--- config.mk ---
export PLATFORM = asap7
export DESIGN_NAME = uart_tx_arbiter
export DESIGN_NICKNAME = d
export VERILOG_FILES = /design/src/rtl/tpu_uart_pkg.sv /design/src/rtl/tx_hold_reg.sv /design/src/rtl/uart_tx_arbiter.sv
export SDC_FILE = /design/constraint.sdc
export NUM_CORES = 1
export LEC_CHECK = 0
export ABC_CLOCK_PERIOD_IN_PS = 680
export BUFFER_PORTS_ARGS = -buffer_cell BUFx2_ASAP7_75t_R
export CAP_MARGIN = 20
export CORE_ASPECT_RATIO = 2
export CORE_UTILIZATION = 52
export CORNER = TC
export DETAILED_ROUTE_END_ITERATION = 12
export PLACE_DENSITY_LB_ADDON = 0.3
export SLEW_MARGIN = 20
export SYNTH_ARGS = -nofsm -noshare
export SYNTH_HDL_FRONTEND = slang
export SYNTH_HIERARCHICAL = 1
export SYNTH_MINIMUM_KEEP_SIZE = 0
export SYNTH_SLANG_ARGS = --single-unit
--- constraint.sdc ---
# times in ps, capacitances in fF
create_clock -name clk -period 680 [get_ports clk]
set_clock_uncertainty 20 [all_clocks]
set_input_delay 136 -clock clk [delete_from_list [all_inputs] [get_ports clk]]
set_output_delay 136 -clock clk [all_outputs]
set_load 1 [all_outputs]
--- src/rtl/tpu_uart_pkg.sv ---
// Shared types and constants for the UART transmit path inside tpu_top.
//   arb_state_t   : arbiter FSM state (IDLE / GRANT0 / GRANT1)
//   NUM_ARB_PORTS : number of packet sources sharing the TX channel
//   BYTE_W        : width of one UART byte
//   grant_onehot  : maps an arbiter state to its one-hot grant vector
package tpu_uart_pkg;

    localparam int NUM_ARB_PORTS = 2;
    localparam int BYTE_W        = 8;

    typedef enum logic [1:0] {
        IDLE   = 2'd0,
        GRANT0 = 2'd1,
        GRANT1 = 2'd2
    } arb_state_t;

    function automatic logic [NUM_ARB_PORTS-1:0] grant_onehot(input arb_state_t s);
        logic [NUM_ARB_PORTS-1:0] g;
        g = '0;
        case (s)
            GRANT0:  g = 2'b01;
            GRANT1:  g = 2'b10;
            default: g = 2'b00;
        endcase
        return g;
    endfunction

endpackage

--- src/rtl/tx_hold_reg.sv ---
// One-entry output register between the arbiter and the UART TX serializer.
// Ports:
//   clk, rst_n  : clock, asynchronous active-low reset
//   load_i      : a byte is accepted from the granted source this cycle
//   data_i      : the accepted byte
//   tx_ready_i  : serializer takes the held byte this cycle
//   tx_data_o   : held byte
//   tx_valid_o  : held byte is valid
module tx_hold_reg
    import tpu_uart_pkg::*;
(
    input  logic              clk,
    input  logic              rst_n,
    input  logic              load_i,
    input  logic [BYTE_W-1:0] data_i,
    input  logic              tx_ready_i,
    output logic [BYTE_W-1:0] tx_data_o,
    output logic              tx_valid_o
);

    logic [BYTE_W-1:0] data_q;
    logic              valid_q;

    // A load in the same cycle as a drain replaces the entry, which is what
    // gives back-to-back bytes at full rate.
    always_ff @(posedge clk or negedge rst_n) begin
        if (!rst_n) begin
            data_q  <= '0;
            valid_q <= 1'b0;
        end else if (load_i) begin
            data_q  <= data_i;
            valid_q <= 1'b1;
        end else if (tx_ready_i) begin
            valid_q <= 1'b0;
        end
    end

    assign tx_data_o  = data_q;
    assign tx_valid_o = valid_q;

endmodule

--- src/rtl/uart_tx_arbiter.sv ---
// Packet arbiter sharing the UART TX byte channel between the command-response
// path (port 0, priority) and the debug/telemetry streamer (port 1).
// Whole packets are granted; port 1 is guaranteed a grant after MAX_CONSEC
// back-to-back port-0 packets, and a source that goes silent mid-packet loses
// its grant after TIMEOUT_CYCLES idle cycles.
// Ports:
//   clk, rst_n                         : clock, asynchronous active-low reset
//   req0_* / req1_*                    : source byte channels (data/valid/last/ready)
//   tx_data, tx_valid, tx_ready        : byte channel to the serializer
//   grant_dbg                          : one-hot current grant, 00 = idle
//   timeout_pulse, timeout_cnt         : forced-release strobe and saturating count
//
// state  | meaning
// IDLE   | no grant; arbitrate on current valids
// GRANT0 | port 0 owns the channel until its last byte or a timeout
// GRANT1 | port 1 owns the channel until its last byte or a timeout
module uart_tx_arbiter
    import tpu_uart_pkg::*;
#(
    parameter int MAX_CONSEC     = 4,
    parameter int TIMEOUT_CYCLES = 1_000_000,
    parameter int CNT_W          = 8
) (
    input  logic                     clk,
    input  logic                     rst_n,
    input  logic [BYTE_W-1:0]        req0_data,
    input  logic                     req0_valid,
    input  logic                     req0_last,
    output logic                     req0_ready,
    input  logic [BYTE_W-1:0]        req1_data,
    input  logic                     req1_valid,
    input  logic                     req1_last,
    output logic                     req1_ready,
    output logic [BYTE_W-1:0]        tx_data,
    output logic                     tx_valid,
    input  logic                     tx_ready,
    output logic [NUM_ARB_PORTS-1:0] grant_dbg,
    output logic                     timeout_pulse,
    output logic [CNT_W-1:0]         timeout_cnt
);

    localparam int IDLE_W   = (TIMEOUT_CYCLES > 1) ? $clog2(TIMEOUT_CYCLES) : 1;
    localparam int STARVE_W = $clog2(MAX_CONSEC + 1);
    localparam logic [IDLE_W-1:0]   IDLE_LIMIT = IDLE_W'(TIMEOUT_CYCLES - 1);
    localparam logic [STARVE_W-1:0] STARVE_MAX = STARVE_W'(MAX_CONSEC);

    arb_state_t          state_q, state_d;
    logic [STARVE_W-1:0] starve_cnt_q, starve_cnt_d;
    logic [IDLE_W-1:0]   idle_cnt_q, idle_cnt_d;
    logic                timeout_pulse_q, timeout_pulse_d;
    logic [CNT_W-1:0]    timeout_cnt_q, timeout_cnt_d;

    logic              out_free;
    logic              accept0, accept1, accept;
    logic              acc_last;
    logic              gnt_valid;
    logic [BYTE_W-1:0] acc_data;

    // The output entry can take a byte if it is empty or draining this cycle.
    assign out_free   = !tx_valid || tx_ready;
    assign req0_ready = (state_q == GRANT0) && out_free;
    assign req1_ready = (state_q == GRANT1) && out_free;
    assign accept0    = req0_valid && req0_ready;
    assign accept1    = req1_valid && req1_ready;
    assign accept     = accept0 || accept1;
    assign acc_data   = accept1 ? req1_data : req0_data;
    assign acc_last   = accept1 ? req1_last : req0_last;
    assign gnt_valid  = (state_q == GRANT1) ? req1_valid : req0_valid;

    always_comb begin
        state_d         = state_q;
        starve_cnt_d    = starve_cnt_q;
        idle_cnt_d      = '0;
        timeout_pulse_d = 1'b0;
        timeout_cnt_d   = timeout_cnt_q;
        case (state_q)
            IDLE: begin
                if (req0_valid && req1_valid) begin
                    state_d = (starve_cnt_q == STARVE_MAX) ? GRANT1 : GRANT0;
                end else if (req0_valid) begin
                    state_d = GRANT0;
                end else if (req1_valid) begin
                    state_d = GRANT1;
                end
                // A port-0 grant only counts against fairness if port 1 was waiting.
                if (state_d == GRANT1) begin
                    starve_cnt_d = '0;
                end else if (state_d == GRANT0 && req1_valid && starve_cnt_q != STARVE_MAX) begin
                    starve_cnt_d = starve_cnt_q + 1'b1;
                end
            end
            GRANT0, GRANT1: begin
                if (accept && acc_last) begin
                    state_d = IDLE;
                end else if (!gnt_valid) begin
                    // Only a silent source ages the lock; a serializer stall with
                    // valid held high keeps idle_cnt at zero.
                    if (idle_cnt_q == IDLE_LIMIT) begin
                        state_d         = IDLE;
                        timeout_pulse_d = 1'b1;
                        if (timeout_cnt_q != {CNT_W{1'b1}}) begin
                            timeout_cnt_d = timeout_cnt_q + 1'b1;
                        end
                    end else begin
                        idle_cnt_d = idle_cnt_q + 1'b1;
                    end
                end
            end
            default: state_d = IDLE;
        endcase
    end

    always_ff @(posedge clk or negedge rst_n) begin
        if (!rst_n) begin
            state_q         <= IDLE;
            starve_cnt_q    <= '0;
            idle_cnt_q      <= '0;
            timeout_pulse_q <= 1'b0;
            timeout_cnt_q   <= '0;
        end else begin
            state_q         <= state_d;
            starve_cnt_q    <= starve_cnt_d;
            idle_cnt_q      <= idle_cnt_d;
            timeout_pulse_q <= timeout_pulse_d;
            timeout_cnt_q   <= timeout_cnt_d;
        end
    end

    tx_hold_reg u_hold (
        .clk        (clk),
        .rst_n      (rst_n),
        .load_i     (accept),
        .data_i     (acc_data),
        .tx_ready_i (tx_ready),
        .tx_data_o  (tx_data),
        .tx_valid_o (tx_valid)
    );

    assign grant_dbg     = grant_onehot(state_q);
    assign timeout_pulse = timeout_pulse_q;
    assign timeout_cnt   = timeout_cnt_q;

endmodule

; ---- Word-level counts from Yosys, hierarchy flattened
; Cells that the tools add are included.
; Widths: inputs -> output; s select.
[totals]
ff_bits = 43
ramBits = 0
n_memories = 0
latch_bits = 0
in_bits = 23
mem_bits_ro = 0
[classes]
n_bitwise = 2
n_mul = 0
div_mod_pow = 0
shifts = 0
eq_ne = 10
n_reduce_logical = 18
n_addsub = 3
magnitude_cmp = 0
mux = 25
[op_table]
columns = cell, n
row1 = $mux 20, 4
row2 = $add 20x1->20 const B, 1
row3 = $eq 20x20->1 const B, 1
row4 = $mux 2, 8
row5 = $ne 3x3->1 const B, 3
row6 = $add 8x1->8 const B, 1
row7 = $logic_and 1x1->1, 8
row8 = $mux 1, 8
row9 = $mux 8, 1
row10 = $ne 8x8->1 const B, 1
row11 = $pmux 2 s2, 2
row12 = $mux 3, 2
row13 = $reduce_and 5->1, 1
row14 = $eq 2x1->1 const B, 2
row15 = $eq 2x2->1 const B, 2
row16 = $reduce_and 2->1, 2
row17 = $reduce_bool 2->1, 2
row18 = $add 3x1->3 const B, 1
row19 = $eq 3x3->1 const B, 1
row20 = $logic_not 2->1, 1
row21 = $logic_or 1x1->1, 2
row22 = $not 1->1, 2
row23 = $reduce_or 2->1, 1
row24 = $logic_not 1->1, 1

; ---- Longest topological paths before layout
; Gate-level depths: netlist of run 1.
[logic_depth]
depth_word = 9
depth_mapped = 8
depth_no_buf = 7

; ---- By module
; The synthesis of run 1 kept the hierarchy.
[by_module_without_submodules]
columns = module, instances, seq_area_each_um2, area_each_um2, cells_per_inst
row1 = uart_tx_arbiter, 1, 12.889, 27.979, 200
row2 = tx_hold_reg, 1, 3.412, 5.701, 38

; ---- Least setup slack after synthesis of run 1
; OpenSTA, ideal clock, no wires.
[synth_path]
kind = register -> register
startpoint = register idle_cnt_q[0]
endpoint = register idle_cnt_q[19]
setup_slack_ps = 300.9
n_path_buf = 0
synth_period_minus_slack_ps = 379.1
path_stages_with_launch = 7
arrival_time_ps = 340.6
cell_sequence = DFFASRHQNx1 -> OR5x1 -> OR4x2 -> OR3x2 -> OR4x1 -> XOR2x2 -> AND2x4
[synth_between]
elab_chain_len = 5
elab_cells_between_ends = 6
classes_between = 1 x add/sub / 1 x eq/ne / 4 x mux
[synth_lines]
columns = item, line_no
row1 = from (decl), uart_tx_arbiter.sv:49  ; logic [IDLE_W-1:0] idle_cnt_q, idle_cnt_d;
row2 = from (signal assigned), uart_tx_arbiter.sv:123  ; idle_cnt_q <= idle_cnt_d;
row3 = $add 20x1->20 or $eq 20x20->1 (tied branches), "uart_tx_arbiter.sv:105, uart_tx_arbiter.sv:98"
row4 = $mux 20 (*), uart_tx_arbiter.sv:98  ; if (idle_cnt_q == IDLE_LIMIT) begin
row5 = $mux 20 (*), uart_tx_arbiter.sv:95  ; end else if (!gnt_valid) begin
row6 = $mux 20 (*), uart_tx_arbiter.sv:93  ; if (accept && acc_last) begin
row7 = $mux 20 (*), uart_tx_arbiter.sv:76  ; case (state_q)
row8 = via idle_cnt_d[19], uart_tx_arbiter.sv:49
; Mark *: on every way through the listed nets, which the timed path passes. The rest lies on a longest branch.
; A chain may end at the register's enable or synchronous reset.

; ---- Worst setup path in the final report of run 1
[layout_path]
startpoint = input tx_ready
endpoint = output req1_ready
[layout_between]
elab_chain_len = 2
[layout_lines]
columns = item, line_no
row1 = from (decl), uart_tx_arbiter.sv:36  ; input logic tx_ready,
row2 = $logic_or 1x1->1, uart_tx_arbiter.sv:60  ; assign out_free = !tx_valid || tx_ready;
row3 = $logic_and 1x1->1, uart_tx_arbiter.sv:62  ; assign req1_ready = (state_q == GRANT1) && out_free;
row4 = to (decl), uart_tx_arbiter.sv:33  ; output logic req1_ready,
; Every way passes these cells.

==> results of run 1 <==
worst register-to-register path, delay by kind of cell (launching register included):
kind	cells	stage delay [ps]
DFF	1	78
xor gates and xnor gates	1	38
and+or+nand+nor	5	252
area by class of cell:
cell class	instances	area, um^2	share of cell area, %
Sequential cell	43	16.3	39.5
Inverter	33	1.47	3.57
Tie cell	43	1.88	4.56
Clock buffer	6	0.583	1.41
Multi-Input combinational cell	155	15.4	37.3
Tap cell	82	2.39	5.80
Timing Repair Buffer	44	3.21	7.78
where the power goes:
group	total, mW	internal, mW	switching [mW]
Sequential	0.0772	0.0687	0.00853
Clock	0.0359	0.0148	0.0210
Combinational	0.0934	0.0448	0.0486
Total	0.206	0.128	0.0782
placed cells by master, fill, tap and decap left out:
cell | Yosys | final
BUFx2 | 4 | 45
DFFASRHQNx1 | 43 | 43
TIEHIx1 | 2 | 43
INVx1 | 32 | 32
AND3x1 | 31 | 31
AND2x2 | 19 | 19
NAND2x1 | 18 | 18
AO21x1 | 13 | 13
OR4x1 | 9 | 9
OR3x1 | 8 | 8
AO21x2 | 8 | 8
OR2x2 | 7 | 7
OAI21x1 | 6 | 6
OA21x2 | 5 | 5
XNOR2x2 | 5 | 5
BUFx4 | 0 | 5
NOR2x1 | 4 | 4
OR5x1 | 4 | 4
XOR2x2 | 4 | 4
AND4x1 | 3 | 3
NOR3x1 | 2 | 2
AND5x1 | 1 | 1
OR4x2 | 1 | 1
OR3x2 | 1 | 1
OA211x2 | 1 | 1
AND2x4 | 1 | 1
NAND3x1 | 1 | 1
AO33x2 | 1 | 1
AO32x1 | 1 | 1
AO22x1 | 1 | 1
INVx3 | 1 | 1
flip-flops by register name, indices dropped and copies added (netlist names):
| register | count |
|---|---|
| idle_cnt_q | 20 |
| u_hold/tx_data_o | 8 |
| timeout_cnt | 8 |
| timeout_pulse | 1 |
| starve_cnt_q | 3 |
| u_hold/tx_valid_o | 1 |
| state_q | 2 |
cells by family (layout without fill, tap and decap cells):
kind of cell / Yosys count / count (layout) / share of synthesized area (%)
AOI/OAI and AO/OA: 36 / 36 / 10.9
DFF: 43 / 43 / 48.4
other: 2 / 43 / 0.260
buffers and inverters: 38 / 83 / 5.67
xor gates and xnor gates: 9 / 9 / 4.29
and+or+nand+nor: 110 / 110 / 30.5
through the flow:
stage	util, %	total power [mW]	std cells	hold WS (ps)	area, um^2
after floorplan	-	0.154	279	34.9	35.5
after global placement	65.4	0.172	400	36.5	40.6
after detailed placement	65.4	0.173	400	37.9	40.6
after CTS	66.3	0.208	406	37.5	41.2
after global routing	66.3	0.216	406	39.4	41.2
final	66.3	0.206	406	36.8	41.2
path summary, 6_finish.rpt:
path,from,to,slack [ps],depth (start not counted)
setup / recovery,tx_ready,req1_ready,278,5
setup reg to reg,idle_cnt_q[0]$_DFF_PN0_,idle_cnt_q[19]$_DFF_PN0_,278,6
max in group asynchronous,rst_n,u_hold/tx_data_o[7]$_DFFE_PN0P_,509,1
hold reg to reg,u_hold/tx_valid_o$_DFFE_PN0P_,u_hold/tx_valid_o$_DFFE_PN0P_,37,1
min in group asynchronous,rst_n,timeout_cnt[5]$_DFFE_PN0P_,91,1
hold / removal,u_hold/tx_valid_o$_DFFE_PN0P_,u_hold/tx_valid_o$_DFFE_PN0P_,37,1
routing by layer:
layer / global-route usage (%) / vias up / share of wire [%]
M7: 0 / - / 0
M2: 13.6 / 1307 / 30
M4: 2.14 / 25 / 8.1
M1: - / 929 / -
M6: 0 / 0 / 0
M5: 3.08 / 0 / 4.5
M3: 17.0 / 121 / 57
==> impl_metrics.toml, run 1 <==
[clock_tree]
cts_max_level = 2
cts_sinks = 43
cts_root_buf = "BUFx4"
cts_resized = 0
numCtsBuffers = 5
clk_latency_ps = 56
cts_tree = "built"
cts_hold_buf = 0
clk_path_buf_depth = 2
postCtsSetupBuffers = 0
clk_pin_slew_worst_paths_ps = 22

[run]
max_cap_viol_count = 0

[grt]
grt_start_max_net_pins = 44
grt.total_usage_pct = 7.44
gr-total-overflow = 0
grt_pass1_wl_um = 1000
grt_pass1_vias = 2316

[place]
routabilityCongestion = 0.504
dpl.hpwl_um = 466
dp_slack_ps = 277
numPortBuffers = 44

[sta]
worst_slack_ps = 278
slew-limit-headroom_pct = 42.1
min_period_over_period_pct = 59.2
tightest_slew_ps = 185
finalHoldViolCount = 0
max_freq_mhz = 2490
grt_setup_unrepaired = "no"
min_period_ps = 402
finalSetupViolCount = 0
finalMaxSlewViolations = 0
fin_tns_setup_ps = 0

[drt]
drt_wl_total_um = 594
viasPerCell = 5.87
drt_first_pass_iters = 4
m2_length_um = 179
wl_per_cell_um = 1.46
wl_m3_um = 339
ant_nets = 0
dr.first_iter.drc_count = 21
drc = 0
vias = 2382
wl_m4_um = 48

[synthesis]
ys_types = 31
avgSynthCellArea_um2 = 0.142
synth-seq-cells = 43
synth_cells = 238
syn-cell-area_um2 = 33.7
synth.most_common_cell = "DFFASRHQNx1"
synth_top_cells_by_area = "DFFASRHQNx1 48%, AND3x1 8.1%, AND2x2 4.9%"
synthTopCellsByCount = "43 x DFFASRHQNx1, 32 x INVx1, 31 x AND3x1, 19 x AND2x2, 18 x NAND2x1"
async_reset_ff_share_pct = 100
yosys_warnings = 33
synth_top_area_share_pct = 48.4
yosys.area.top_type = "DFFASRHQNx1"
synth_flop_cell = "DFFASRHQNx1"
seq_area_frac_synth_pct = 48.4

[worst_setup_path]
critPathMaxStageDelay_ps = 39
critPathSlowestCell = "AND2x2"
critPathKind = "primary input to primary output"
crit_family = "simple AND/OR/NAND/NOR gates"
cp_data_required_time_ps = 524
crit_path_end_kind = "primary output"
worst-path-buf-inv = 3
arrival_ps = 246
cp_max_fo = 10
cp-start-kind = "primary input"
crit_top_cell = "BUFx2"
path_cells = "BUFx2 > INVx1 > NAND2x1 > AND2x2 > BUFx2"

[min_path]
hp-class = "flip-flop to flip-flop"

[power]
ir_drop_v = 0.00447
power-per-cell-area_nw_per_um2 = 5010
p_leak_nw = 27.8

[die]
die_y_um = 13.4
initial_core_util_pct = 54.2
die_w_um = 7.69
coreArea_um2 = 62.2
die-area_um2 = 103
rows = 41
ioPinCount = 45

[cells_and_area]
fillers = 374
fin_nets = 348
num_antenna_cells = 0
drive_above_1_share_pct = 32.1
area_growth_pct = 22.4

[status]
outcome = "finished clean"
Power figures use the tool's default switching activity.
==> run 2: changes to the inputs <==
- ABC_CLOCK_PERIOD_IN_PS: 680 -> 360
- CORE_UTILIZATION: 52 -> 51
- clock period: 680 -> 360 ps (I/O delays scaled with it)
==> run 2 against run 1 <==
Net effect: clock-buffer cell count increased by 1; first-iteration DRC count increased to 3.8 times the previous value; power increased by 100%; register-to-register slack got worse by 260 ps; core utilization decreased by 0.83 points; global-route usage decreased by 0.28 points; wire length decreased by 0.34%; via count increased by 2.1%; combinational power increased by 98%.
==> impl_metrics.toml, run 2 (synthesis results as in run 1) <==
[worst_setup_path]
cp_max_fo = 5
crit_path_end_kind = "flip-flop"
reg2reg_depth = 6
reg2reg_to = "idle_cnt_q[19]$_DFF_PN0_"
reg2reg_slack_ps = 14
critPathKind = "flip-flop to flip-flop"
arrival_ps = 367
reg2reg_from = "idle_cnt_q[2]$_DFF_PN0_"
cp_data_required_time_ps = 381
cp-start-kind = "flip-flop"

[die]
die_w_um = 7.75
die-area_um2 = 105
coreArea_um2 = 64.3
rows = 42
die_y_um = 13.5
ioPinCount = 45
initial_core_util_pct = 52.4

[place]
place_area_um2 = 41.2
numPortBuffers = 44
routabilityCongestion = 0.513
dp_slack_ps = 17.3
dp.cells = 408
dpl.hpwl_um = 460

[drt]
vias = 2432
wl_per_cell_um = 1.42
dr.first_iter.drc_count = 80
drt_wl_total_um = 592
ant_nets = 0
drt_first_pass_iters = 2
viasPerCell = 5.85
drc = 0

[sta]
tightest_slew_ps = 190
worst_slack_ps = 13.6
slew-limit-headroom_pct = 40.6
grt_setup_unrepaired = "no"
min_period_over_period_pct = 96.2
finalMaxSlewViolations = 0
max_freq_mhz = 2890
min_period_ps = 346
finalHoldViolCount = 0
finalSetupViolCount = 0

[power]
ir_drop_v = 0.00778
combPwrFrac_pct = 44.6
p_leak_nw = 29.2
swShare_pct = 37.4
switching_power_uw = 156
power-per-cell-area_nw_per_um2 = 9870
p_int_uw = 260
p_clk_share_pct = 20.7
seq_power_share_pct = 34.7

[grt]
grt_pass1_wl_um = 980
grt_start_max_net_pins = 44
grt_pass1_vias = 2282
gr-total-overflow = 0
grt.total_usage_pct = 7.16

[cells_and_area]
drive_above_1_share_pct = 33.7
num_antenna_cells = 0
top_register = "idle_cnt_q"
design_area_um2 = 42.1
fin_cells = 416
most-common-layout-cells = "45 x BUFx2, 43 x DFFASRHQNx1, 43 x TIEHIx1"
fin_nets = 354
final_common_cell = "BUFx2"
largest_register_ffs = 20
area_growth_pct = 25.0
final_util_pct = 65.5

[clock_tree]
clk_latency_ps = 57
clk_pin_slew_worst_paths_ps = 23
clk_path_buf_depth = 2
cts_hold_buf = 0
postCtsSetupBuffers = 0
cts_root_buf = "BUFx4"
cts_resized = 0
cts_sinks = 43
numCtsBuffers = 5
cts_max_level = 2
cts_tree = "built"

[min_path]
worstHoldStart = "tx_ready"
hold_depth = 2
hp-class = "primary input to flip-flop"
min_to = "u_hold/tx_valid_o$_DFFE_PN0P_"

[run]
max_cap_viol_count = 0

[status]
outcome = "finished clean"
[run 2: cell types whose count changed in the layout (fill, tap and decap cells not counted), sizes merged]
cell	previous run	this run
BUF	50	57
INV	33	34
[run 2: per-layer routing]
metal | track usage [%] | share of wire (%) | wire (um)
M7 | 0 | 0 | 0
M5 | 2.58 | 3.7 | 22
M6 | 0 | 0 | 0
M2 | 14.8 | 35 | 207
M3 | 14.8 | 52 | 309
M4 | 2.85 | 9.0 | 53
[run 2: critical path, stage by stage (launching register included)]
cell,delay (ps)
DFFASRHQNx1,72
OR5x1,51
OR4x2,49
OR3x2,44
OR4x1,41
XOR2x2,36
AND2x4,18
[run 2: power by group through the flow]
stage               clock (mW)  sequential (mW)  combinational, mW
global placement             0            0.146              0.183
finish                  0.0862            0.144              0.185
detailed placement           0            0.147              0.185
floorplan                    0            0.147              0.143
global route            0.0917            0.145              0.194
CTS                     0.0879            0.144              0.186
[run 2: worst max path at each step]
stage | start | to | slack [ps] | cells after the start
2_1_floorplan | idle_cnt_q[0]$_DFF_PN0_ | idle_cnt_q[19]$_DFF_PN0_ | -15 | 6
6_report | idle_cnt_q[2]$_DFF_PN0_ | idle_cnt_q[19]$_DFF_PN0_ | 14 | 6
3_3_place_gp | idle_cnt_q[3]$_DFF_PN0_ | idle_cnt_q[19]$_DFF_PN0_ | 20 | 6
5_1_grt | idle_cnt_q[2]$_DFF_PN0_ | idle_cnt_q[19]$_DFF_PN0_ | 7 | 6
4_1_cts | idle_cnt_q[2]$_DFF_PN0_ | idle_cnt_q[19]$_DFF_PN0_ | 14 | 6
3_5_place_dp | idle_cnt_q[3]$_DFF_PN0_ | idle_cnt_q[19]$_DFF_PN0_ | 17 | 6
[run 2: area by class of cell]
type                            count  area [um^2]
Tap cell                           84         2.45
Clock inverter                      1       0.0875
Fill cell                         350         22.2
Inverter                           33         1.47
Sequential cell                    43         16.3
Multi-Input combinational cell    155         15.4
Timing Repair Buffer               50         3.73
Tie cell                           43         1.88
Clock buffer                        7        0.787
[run 2: through the flow]
stage / TNS (ps) / hold slack (ps) / power [mW]
CTS: 0 / 3.15 / 0.418
detailed placement: 0 / 38.2 / 0.332
floorplan: -15.2 / 30.8 / 0.290
global route: 0 / 1.55 / 0.431
finish: 0 / 3.98 / 0.416
global placement: 0 / 36.6 / 0.329
==> run 3: changes to the inputs <==
- ABC_AREA: default -> 1
- CORE_UTILIZATION: 51 -> 52
- SLEW_MARGIN: 20 -> 25
==> run 3 against run 2 <==
Net effect: clock-buffer cell count down 1; worst hold slack better by 3.0 ps; sequential share of layout area down 7.2 points; register-to-register slack better by 16 ps; first-iteration DRC count down 53%; non-clock buffer count up 3; die area up 21%; final cell count up 27%; sequential power up 12%; critical path type is now flip-flop to primary output; highest routed layer unchanged.
==> impl_metrics.toml, run 3 <==
[status]
outcome = "finished clean"

[cells_and_area]
top_register = "idle_cnt_q"
fin_nets = 457
regArea_um2 = 16.3
most-common-layout-cells = "57 x INVx1, 52 x NAND2x1, 51 x NOR2x1"
final_common_cell = "INVx1"
final_util_pct = 63.5
largest_register_ffs = 20
fillers = 494
drive_above_1_share_pct = 25.6
num_antenna_cells = 0
multi_input_area_um2 = 23.4
area_growth_pct = 19.1

[worst_setup_path]
path_cells = "INVx1 > NAND2x1 > NOR2x1 > BUFx2"
crit_path_end_kind = "primary output"
arrival_ps = 241
cp_data_required_time_ps = 268
cp_max_fo = 5
worst-path-buf-inv = 2
critPathMaxStageDelay_ps = 86
critPathSlowestCell = "DFFASRHQNx1"
crit_family = "flip-flops"
cp-start-kind = "flip-flop"
critPathKind = "flip-flop to primary output"

[grt]
grt.total_usage_pct = 7.68
gr-total-overflow = 0
grt_pass1_wl_um = 1250
grt_start_max_net_pins = 44
grt_pass1_vias = 2904

[clock_tree]
clk_pin_slew_worst_paths_ps = 24
cts_max_level = 2
cts_resized = 0
cts_sinks = 43
numCtsBuffers = 5
clk_path_buf_depth = 2
cts_tree = "built"
cts_root_buf = "BUFx4"
cts_hold_buf = 0
clk_latency_ps = 56
postCtsSetupBuffers = 0

[die]
die_y_um = 14.9
rows = 47
die_w_um = 8.46
ioPinCount = 45
initial_core_util_pct = 53.3
die-area_um2 = 126
coreArea_um2 = 81.5

[synthesis]
synthTopCellsByCount = "57 x INVx1, 52 x NAND2x1, 51 x NOR2x1, 43 x DFFASRHQNx1, 17 x AO21x1"
synth_cells = 339
async_reset_ff_share_pct = 100
yosys_warnings = 33
synth.most_common_cell = "INVx1"
avgSynthCellArea_um2 = 0.128
synth_top_area_share_pct = 37.5
ys_types = 30
yosys.area.top_type = "DFFASRHQNx1"
synth_top_cells_by_area = "DFFASRHQNx1 38%, NAND2x1 10%, NOR2x1 10%"
synth-seq-cells = 43
seq_area_frac_synth_pct = 37.5
syn-cell-area_um2 = 43.5
synth_flop_cell = "DFFASRHQNx1"

[power]
ir_drop_v = 0.00275
power-per-cell-area_nw_per_um2 = 8750
p_leak_nw = 35.6

[drt]
drt_wl_total_um = 725
viasPerCell = 5.42
ant_nets = 0
vias = 2856
drc = 0
drt_first_pass_iters = 4
wl_per_cell_um = 1.38
dr.first_iter.drc_count = 38

[sta]
slew-limit-headroom_pct = 41.4
finalMaxSlewViolations = 0
min_period_over_period_pct = 92.5
fin_tns_setup_ps = 0
hold_slack_ps = 7.00
max_freq_mhz = 3000
grt_setup_unrepaired = "no"
finalHoldViolCount = 0
finalSetupViolCount = 0
min_period_ps = 333
tightest_slew_ps = 188

[run]
max_cap_viol_count = 0

[place]
dpl.hpwl_um = 598
numPortBuffers = 44
routabilityCongestion = 0.566

[min_path]
hp-class = "primary input to flip-flop"
-- run 3: cell count changes in the layout (fill, tap and decap cells not counted), moves of 5 or more --
cell     delta
AND3x1     -21
AND3x2      +7
AO21x2      -8
AOI21x1    +15
INVx1      +25
NAND2x1    +34
NAND3x1     +9
NOR2x1     +47
NOR3x1      +6
OAI21x1     +6
OR2x2       -5
OR3x1       -5
OR4x1       -8
XNOR2x2     -5
-- run 3: cell families after synthesis --
logic type	synth area share, %
compound gates	11.8
xor+xnor	2.58
buf+inv	8.55
flops	37.5
other cells	0.201
simple gates	39.3
-- run 3: power by group --
part           switching (mW)  internal (mW)  total (mW)
clock                  0.0413         0.0281      0.0694
sequential             0.0234          0.137       0.161
combinational           0.135         0.0877       0.223
total                   0.200          0.253       0.453
-- run 3: metrics by stage --
step | instances | total power [mW] | instance area, um^2 | setup WS (ps)
floorplan | 380 | 0.352 | 45.3 | 46.1
global placement | 521 | 0.386 | 51.2 | 37.3
detailed placement | 521 | 0.389 | 51.2 | 33.2
CTS | 527 | 0.457 | 51.8 | 26.3
global route | 527 | 0.474 | 51.8 | 16.2
finish | 527 | 0.453 | 51.8 | 26.9
-- run 3: layer usage --
layer | global-route usage (%) | vias to the layer above | wire length [um]
M1 | - | 1180 | -
M2 | 13.2 | 1546 | 216
M3 | 18.5 | 102 | 430
M4 | 2.07 | 28 | 51
M5 | 2.86 | 0 | 26
M6 | 0 | 0 | 0
M7 | 0 | - | 0
-- run 3: worst register-to-register path, stage by stage (launching register included) --
cell	delay, ps
DFFASRHQNx1	87
NAND2x2	39
NOR2x1	20
AOI21x1	35
INVx3	22
NAND3x2	39
INVx4	30
NAND2x1	21
AOI21x1	11
-- run 3: path summary, 6_finish.rpt --
kind	from	to	slack (ps)	cells past startpoint
setup reg to reg	state_q[0]$_DFFE_PN0P_	idle_cnt_q[10]$_DFF_PN0_	30	8
min in group asynchronous	rst_n	u_hold/tx_data_o[0]$_DFFE_PN0P_	26	1
hold / removal	tx_ready	u_hold/tx_valid_o$_DFFE_PN0P_	7	2
hold reg to reg	u_hold/tx_data_o[3]$_DFFE_PN0P_	u_hold/tx_data_o[3]$_DFFE_PN0P_	36	1
max in group asynchronous	rst_n	timeout_cnt[3]$_DFFE_PN0P_	254	1
setup / recovery	state_q[0]$_DFFE_PN0P_	req0_ready	27	4
-- run 3: layout make-up --
type	count	area share, %
clock buffers	6	1.13
flip-flops and latches	43	31.5
tie cells	43	3.63
repair buffers	53	7.72
inverters	63	5.63
well taps	94	5.29
multi-input cells	225	45.1
